$ cat src/rtl/cdb_arbiter_if.sv
// Common data bus interface: execution-unit requests and grants, plus the
// registered broadcast that the ROB and reservation stations listen to.
interface cdb_arbiter_if #(
  parameter int NUM_UNITS = 4,
  parameter int TAG_W     = 5,
  parameter int DATA_W    = 32
);

  logic                        Flush;
  logic [NUM_UNITS-1:0]        Unit_valid;
  logic [NUM_UNITS*TAG_W-1:0]  Unit_rd_tag;
  logic [NUM_UNITS*DATA_W-1:0] Unit_data;
  logic [NUM_UNITS-1:0]        Unit_branch;
  logic [NUM_UNITS-1:0]        Unit_branch_taken;
  logic [NUM_UNITS-1:0]        Unit_ready;
  logic                        Cdb_valid;
  logic [TAG_W-1:0]            Cdb_rd_tag;
  logic [DATA_W-1:0]           Cdb_data;
  logic                        Cdb_branch;
  logic                        Cdb_branch_taken;

  // Requester side: execution units and the flush source
  modport master (
    output Flush, Unit_valid, Unit_rd_tag, Unit_data, Unit_branch, Unit_branch_taken,
    input  Unit_ready, Cdb_valid, Cdb_rd_tag, Cdb_data, Cdb_branch, Cdb_branch_taken
  );

  // Arbiter side: grants requests and drives the broadcast
  modport slave (
    input  Flush, Unit_valid, Unit_rd_tag, Unit_data, Unit_branch, Unit_branch_taken,
    output Unit_ready, Cdb_valid, Cdb_rd_tag, Cdb_data, Cdb_branch, Cdb_branch_taken
  );

endinterface

$ cat src/rtl/cdb_arbiter.sv
// Round-robin arbiter for the common data bus. One unit is granted per cycle
// (combinationally, from Unit_valid) and its result is broadcast on the
// registered Cdb_* outputs the following cycle. Flush suppresses grants.
module cdb_arbiter #(
  parameter int NUM_UNITS = 4,
  parameter int TAG_W     = 5,
  parameter int DATA_W    = 32
) (
  input logic          clock,
  input logic          reset,
  cdb_arbiter_if.slave bus
);

  localparam int RR_W = (NUM_UNITS > 2) ? $clog2(NUM_UNITS) : 1;

  logic [RR_W-1:0]      rr;
  logic [RR_W-1:0]      rr_next;
  logic                 grant_found;
  logic [RR_W-1:0]      grant_idx;
  logic [NUM_UNITS-1:0] grant_onehot;
  logic [RR_W:0]        scan_sum;
  logic [RR_W-1:0]      scan_idx;

  logic [TAG_W-1:0]     win_tag;
  logic [DATA_W-1:0]    win_data;
  logic                 win_branch;
  logic                 win_taken;

  logic                 cdb_valid;
  logic [TAG_W-1:0]     cdb_tag;
  logic [DATA_W-1:0]    cdb_data;
  logic                 cdb_branch;
  logic                 cdb_taken;

  // Scan requests starting at rr and wrapping; no grant during reset or flush
  always_comb begin
    grant_found = 1'b0;
    grant_idx   = '0;
    scan_sum    = '0;
    scan_idx    = '0;
    if (reset && !bus.Flush) begin
      for (int i = 0; i < NUM_UNITS; i++) begin
        scan_sum = {1'b0, rr} + (RR_W+1)'(i);
        if (scan_sum >= (RR_W+1)'(NUM_UNITS)) begin
          scan_sum = scan_sum - (RR_W+1)'(NUM_UNITS);
        end
        scan_idx = scan_sum[RR_W-1:0];
        if (!grant_found && bus.Unit_valid[scan_idx]) begin
          grant_found = 1'b1;
          grant_idx   = scan_idx;
        end
      end
    end
  end

  // Decode the winning index into the one-hot ready vector
  always_comb begin
    grant_onehot = '0;
    if (grant_found) begin
      grant_onehot[grant_idx] = 1'b1;
    end
  end

  // Select the winner's payload; taken only counts for real branches
  always_comb begin
    win_tag    = '0;
    win_data   = '0;
    win_branch = 1'b0;
    win_taken  = 1'b0;
    for (int i = 0; i < NUM_UNITS; i++) begin
      if (grant_onehot[i]) begin
        win_tag    = bus.Unit_rd_tag[i*TAG_W +: TAG_W];
        win_data   = bus.Unit_data[i*DATA_W +: DATA_W];
        win_branch = bus.Unit_branch[i];
        win_taken  = bus.Unit_branch[i] & bus.Unit_branch_taken[i];
      end
    end
  end

  // Pointer moves just past the winner; stays put when nothing is granted
  always_comb begin
    rr_next = rr;
    if (grant_found) begin
      if (grant_idx == RR_W'(NUM_UNITS - 1)) begin
        rr_next = '0;
      end else begin
        rr_next = grant_idx + 1'b1;
      end
    end
  end

  // Broadcast register and round-robin pointer
  always_ff @(posedge clock or negedge reset) begin
    if (!reset) begin
      rr         <= '0;
      cdb_valid  <= 1'b0;
      cdb_tag    <= '0;
      cdb_data   <= '0;
      cdb_branch <= 1'b0;
      cdb_taken  <= 1'b0;
    end else begin
      rr        <= rr_next;
      cdb_valid <= grant_found;
      if (grant_found) begin
        cdb_tag    <= win_tag;
        cdb_data   <= win_data;
        cdb_branch <= win_branch;
        cdb_taken  <= win_taken;
      end else begin
        cdb_taken  <= 1'b0;
      end
    end
  end

  assign bus.Unit_ready       = grant_onehot;
  assign bus.Cdb_valid        = cdb_valid;
  assign bus.Cdb_rd_tag       = cdb_tag;
  assign bus.Cdb_data         = cdb_data;
  assign bus.Cdb_branch       = cdb_branch;
  assign bus.Cdb_branch_taken = cdb_taken;

endmodule
$ cat src/flat_wrapper.sv
// flat-port wrapper written by rule: the top's interface ports become plain ports
module cdb_arbiter_flat 
#(
  parameter int NUM_UNITS = 4,
  parameter int TAG_W     = 5,
  parameter int DATA_W    = 32
)
  (clock, reset, bus_Flush, bus_Unit_valid, bus_Unit_rd_tag, bus_Unit_data, bus_Unit_branch, bus_Unit_branch_taken, bus_Unit_ready, bus_Cdb_valid, bus_Cdb_rd_tag, bus_Cdb_data, bus_Cdb_branch, bus_Cdb_branch_taken);
  cdb_arbiter_if #(.NUM_UNITS(NUM_UNITS), .TAG_W(TAG_W), .DATA_W(DATA_W)) bus_i ();
  input logic clock;
  input logic reset;
  input wire logic [$bits(bus_i.Flush)-1:0] bus_Flush;
  input wire logic [$bits(bus_i.Unit_valid)-1:0] bus_Unit_valid;
  input wire logic [$bits(bus_i.Unit_rd_tag)-1:0] bus_Unit_rd_tag;
  input wire logic [$bits(bus_i.Unit_data)-1:0] bus_Unit_data;
  input wire logic [$bits(bus_i.Unit_branch)-1:0] bus_Unit_branch;
  input wire logic [$bits(bus_i.Unit_branch_taken)-1:0] bus_Unit_branch_taken;
  output wire logic [$bits(bus_i.Unit_ready)-1:0] bus_Unit_ready;
  output wire logic [$bits(bus_i.Cdb_valid)-1:0] bus_Cdb_valid;
  output wire logic [$bits(bus_i.Cdb_rd_tag)-1:0] bus_Cdb_rd_tag;
  output wire logic [$bits(bus_i.Cdb_data)-1:0] bus_Cdb_data;
  output wire logic [$bits(bus_i.Cdb_branch)-1:0] bus_Cdb_branch;
  output wire logic [$bits(bus_i.Cdb_branch_taken)-1:0] bus_Cdb_branch_taken;
  assign bus_i.Flush = bus_Flush;
  assign bus_i.Unit_valid = bus_Unit_valid;
  assign bus_i.Unit_rd_tag = bus_Unit_rd_tag;
  assign bus_i.Unit_data = bus_Unit_data;
  assign bus_i.Unit_branch = bus_Unit_branch;
  assign bus_i.Unit_branch_taken = bus_Unit_branch_taken;
  assign bus_Unit_ready = bus_i.Unit_ready;
  assign bus_Cdb_valid = bus_i.Cdb_valid;
  assign bus_Cdb_rd_tag = bus_i.Cdb_rd_tag;
  assign bus_Cdb_data = bus_i.Cdb_data;
  assign bus_Cdb_branch = bus_i.Cdb_branch;
  assign bus_Cdb_branch_taken = bus_i.Cdb_branch_taken;
  cdb_arbiter #(.NUM_UNITS(NUM_UNITS), .TAG_W(TAG_W), .DATA_W(DATA_W)) u_core (.clock(clock), .reset(reset), .bus(bus_i));
endmodule
$ cat config.mk
export PLATFORM = asap7
export DESIGN_NAME = cdb_arbiter_flat
export DESIGN_NICKNAME = d
export VERILOG_FILES = /design/src/rtl/cdb_arbiter_if.sv /design/src/rtl/cdb_arbiter.sv /design/src/flat_wrapper.sv
export SDC_FILE = /design/constraint.sdc
export NUM_CORES = 1
export LEC_CHECK = 0
export ABC_CLOCK_PERIOD_IN_PS = 370
export BUFFER_PORTS_ARGS = -buffer_cell BUFx2_ASAP7_75t_R
export CAP_MARGIN = 20
export CORE_MARGIN = 1.5
export CORE_UTILIZATION = 29
export CORNER = TC
export CTS_BUF_LIST = BUFx8_ASAP7_75t_R
export DETAILED_ROUTE_END_ITERATION = 10
export PLACE_DENSITY = 0.51
export SETUP_SLACK_MARGIN = 15.0
export SYNTH_ARGS = -nofsm -noshare
export SYNTH_HDL_FRONTEND = slang
export SYNTH_SLANG_ARGS = --single-unit
$ cat constraint.sdc
# times in ps, capacitances in fF
create_clock -name clock -period 370 [get_ports clock]
set_input_delay 18.5 -clock clock [delete_from_list [all_inputs] [get_ports clock]]
set_output_delay 18.5 -clock clock [all_outputs]
set_load 10 [all_outputs]
==> run_results.csv <==
group,metric,value,unit
outcome,outcome,"complete, no violations",
hold_path,hp-class,"in -> async",
yosys,synth_area_leader_cell,"OA31x2",
sta,worstMarginPinSlew,145.6,ps
floorplanning,die_width,17.39,microns
clocking,cts.htree.levels,2,
cells_and_area,layout_common_cells,"206 x BUFx2, 81 x OA211x2, 77 x OA31x2",
pwr,worst_ir_drop_vdd,1.932,mV
worst_setup_path,startpoint_type,"register",
worst_setup_path,critPathArrivalTime,328,ps
clocking,cts_made_buffers,5,
grt,grtUsagem2,16.27,%
cells_and_area,utilization,39.30,%
route,post-route-drc-count,0,
yosys,netlist_instances,412,
sta,slew_headroom,54.50,%
placement,globalplace.congestion,0.5336,
grt,top_usage_layer,"M2",
grt,grt_util_m3,14.97,%
route,detail_route.wl_per_cell,2.697,microns
yosys,synth_top_area_share,28.05,%
pwr,cellLeakagePower,0.05578,uW
pwr,power_density,8937,mW/mm^2
yosys,ys_ff_latch,42,
placement,port_buffers,206,
route,vias,5410,
sta,period_share,93.76,%
clocking,clock_latency,50,ps
clocking,cts_tree,"built",
route,dr.pass1.iters,3,
run,drv_cap,0,
yosys,netlist_area,60.04,sq um
yosys,syn_area_per_cell,0.1457,sq um
sta,tns,0,ps
sta,setup_viol,0,
grt,gr-usage-all-layers,7.776,%
route,vias_per_cell,7.281,
floorplanning,num_rows,52,
grt,grt_max_degree,43,
sta,fin_skew,3.214,ps
placement,hpwlAfterDp,1491,microns
clocking,clk_pin_slew,19,ps
route,drt_iter0_drc,109,
pwr,power,708.3,uW
sta,fin_crit,346.9,ps
yosys,netlist_top_cells_area,"OA31x2 28%, DFFASRHQNx1 27%, OA211x2 16%",
cells_and_area,final_common_cell,"BUFx2",
sta,rsz0062_at_grt,"true",
sta,timing.final.ws_setup,23.07,ps
yosys,synth_cell_types,23,
clocking,clk_path_buf_depth,2,
route,drt-total-wl,2004,microns
cells_and_area,diodes,0,
sta,hold_viol,0,
cells_and_area,drive_gt1_share,70.74,%
floorplanning,dieArea,302.3,sq um
route,antenna_left,0,
floorplanning,die_y,17.39,microns
worst_setup_path,end_kind,"output port",
grt,grt_pass1_wl,2948,microns
floorplanning,initial_core_util,29.77,%
grt,gr-total-overflow,0,
clocking,cts_sinks,42,
placement,pre_cts_slack,35.01,ps
worst_setup_path,ff2ff_setup_slack,37,ps
grt,gr-usage-m4,3.024,%
sta,max_freq,2882,MHz
sta,final_max_slew_viol_count,0,
cells_and_area,layout.nets,801,
cells_and_area,n_fill_cell,1044,
worst_setup_path,path_class,"reg -> out",
yosys,synth_warnings,1,
worst_setup_path,crit_fanout,17,
cells_and_area,area_growth,32.01,%
yosys,ys_seq_area_share,26.52,%
worst_setup_path,cp_data_required_time,352,ps
floorplanning,ios,207,
floorplanning,coreArea,201.7,sq um
clocking,cts_root_buf,"BUFx8",
grt,first_global_vias,5172,
==> registers in the layout, indices dropped and copies added, names as in the netlist <==
name	cells
u_core.bus.Cdb_branch	1
u_core.bus.Cdb_branch_taken	1
u_core.bus.Cdb_data	32
u_core.bus.Cdb_rd_tag	5
u_core.bus.Cdb_valid	1
u_core.rr	2
==> worst max-delay path, stage by stage (launching register included) <==
cell and delay (ps):
DFFASRHQNx1 81, BUFx3 31, AO221x2 40, OR3x1 36, BUFx4f 31, AND2x2 26, BUFx3 29
==> cell families (layout without fill, tap and decap cells) <==
family                    after synthesis  in the layout  synth area share, %
and+or+nand+nor                        57             57                8.402
other                                   1             42              0.07285
DFF                                    42             42                26.52
AOI/OAI and AO/OA                     210            211                54.03
xor gates and xnor gates                1              1               0.2671
buffers and inverters                 101            286                10.71
==> repair_timing <==
item,4_1_cts,5_1_grt
resized for setup,0,5
endpoints found under the hold margin,1,0
hold buffers,2,0
cloned,1,0
setup buffers,0,2
pin swaps,0,1
endpoints found under the setup margin,2,4
==> metrics by stage <==
step	hold WS [ps]	cell area, sq um	cells
6_report	5.890	79.26	743
2_1_floorplan	-2.663	61.83	453
3_3_place_gp	48.14	77.46	730
4_1_cts	6.020	78.92	741
3_5_place_dp	48.92	77.46	730
5_1_grt	6.517	79.26	743
==> final cells by class <==
cell class	count	area (sq um)	share of cell area (%)
clock buffers	6	1.050	1.325
clock inverters	2	0.1458	0.1840
inverters	48	2.143	2.704
multi-input cells	269	37.78	47.66
flip-flops and latches	42	15.92	20.09
well taps	104	3.033	3.826
tie cells	42	1.837	2.318
repair buffers	230	17.35	21.89
==> cells in the mapped netlist <==
master	n
OA211x2	80
OA31x2	77
INVx1	47
BUFx2	46
DFFASRHQNx1	42
OR2x2	40
AO32x1	37
AO221x1	6
OA21x2	6
AND2x2	5
AND3x1	4
AND4x1	3
AO21x1	3
BUFx3	3
BUFx6f	3
NAND2x1	3
AOI221x1	1
BUFx12f	1
INVx2	1
OR3x1	1
OR4x1	1
TIEHIx1	1
XNOR2x2	1
==> power by group <==
group,internal [uW],switching [uW]
combinational,185,253
clock,57.3,49.7
sequential,154,9.21
total,396,312
==> path summary, 6_finish.rpt <==
path	startpoint	endpoint	cells past startpoint
setup / recovery	u_core.rr[1]	bus_Unit_ready[1]	6
hold / removal	reset	u_core.bus.Cdb_branch_taken	2
setup reg to reg	u_core.rr[1]	u_core.bus.Cdb_data[25]	6
hold reg to reg	u_core.bus.Cdb_data[25]	u_core.bus.Cdb_data[25]	3
max in group asynchronous	reset	u_core.bus.Cdb_data[1]	2
min in group clock	bus_Unit_branch[0]	u_core.bus.Cdb_branch	3
==> per-layer routing <==
layer / share of wire (%) / wire [microns]
M7: 0 / 0
M6: 0 / 0
M5: 8.0 / 161
M4: 9.3 / 186
M3: 45 / 903
M2: 38 / 753
Note: power is estimated with default switching activity, not from simulation.
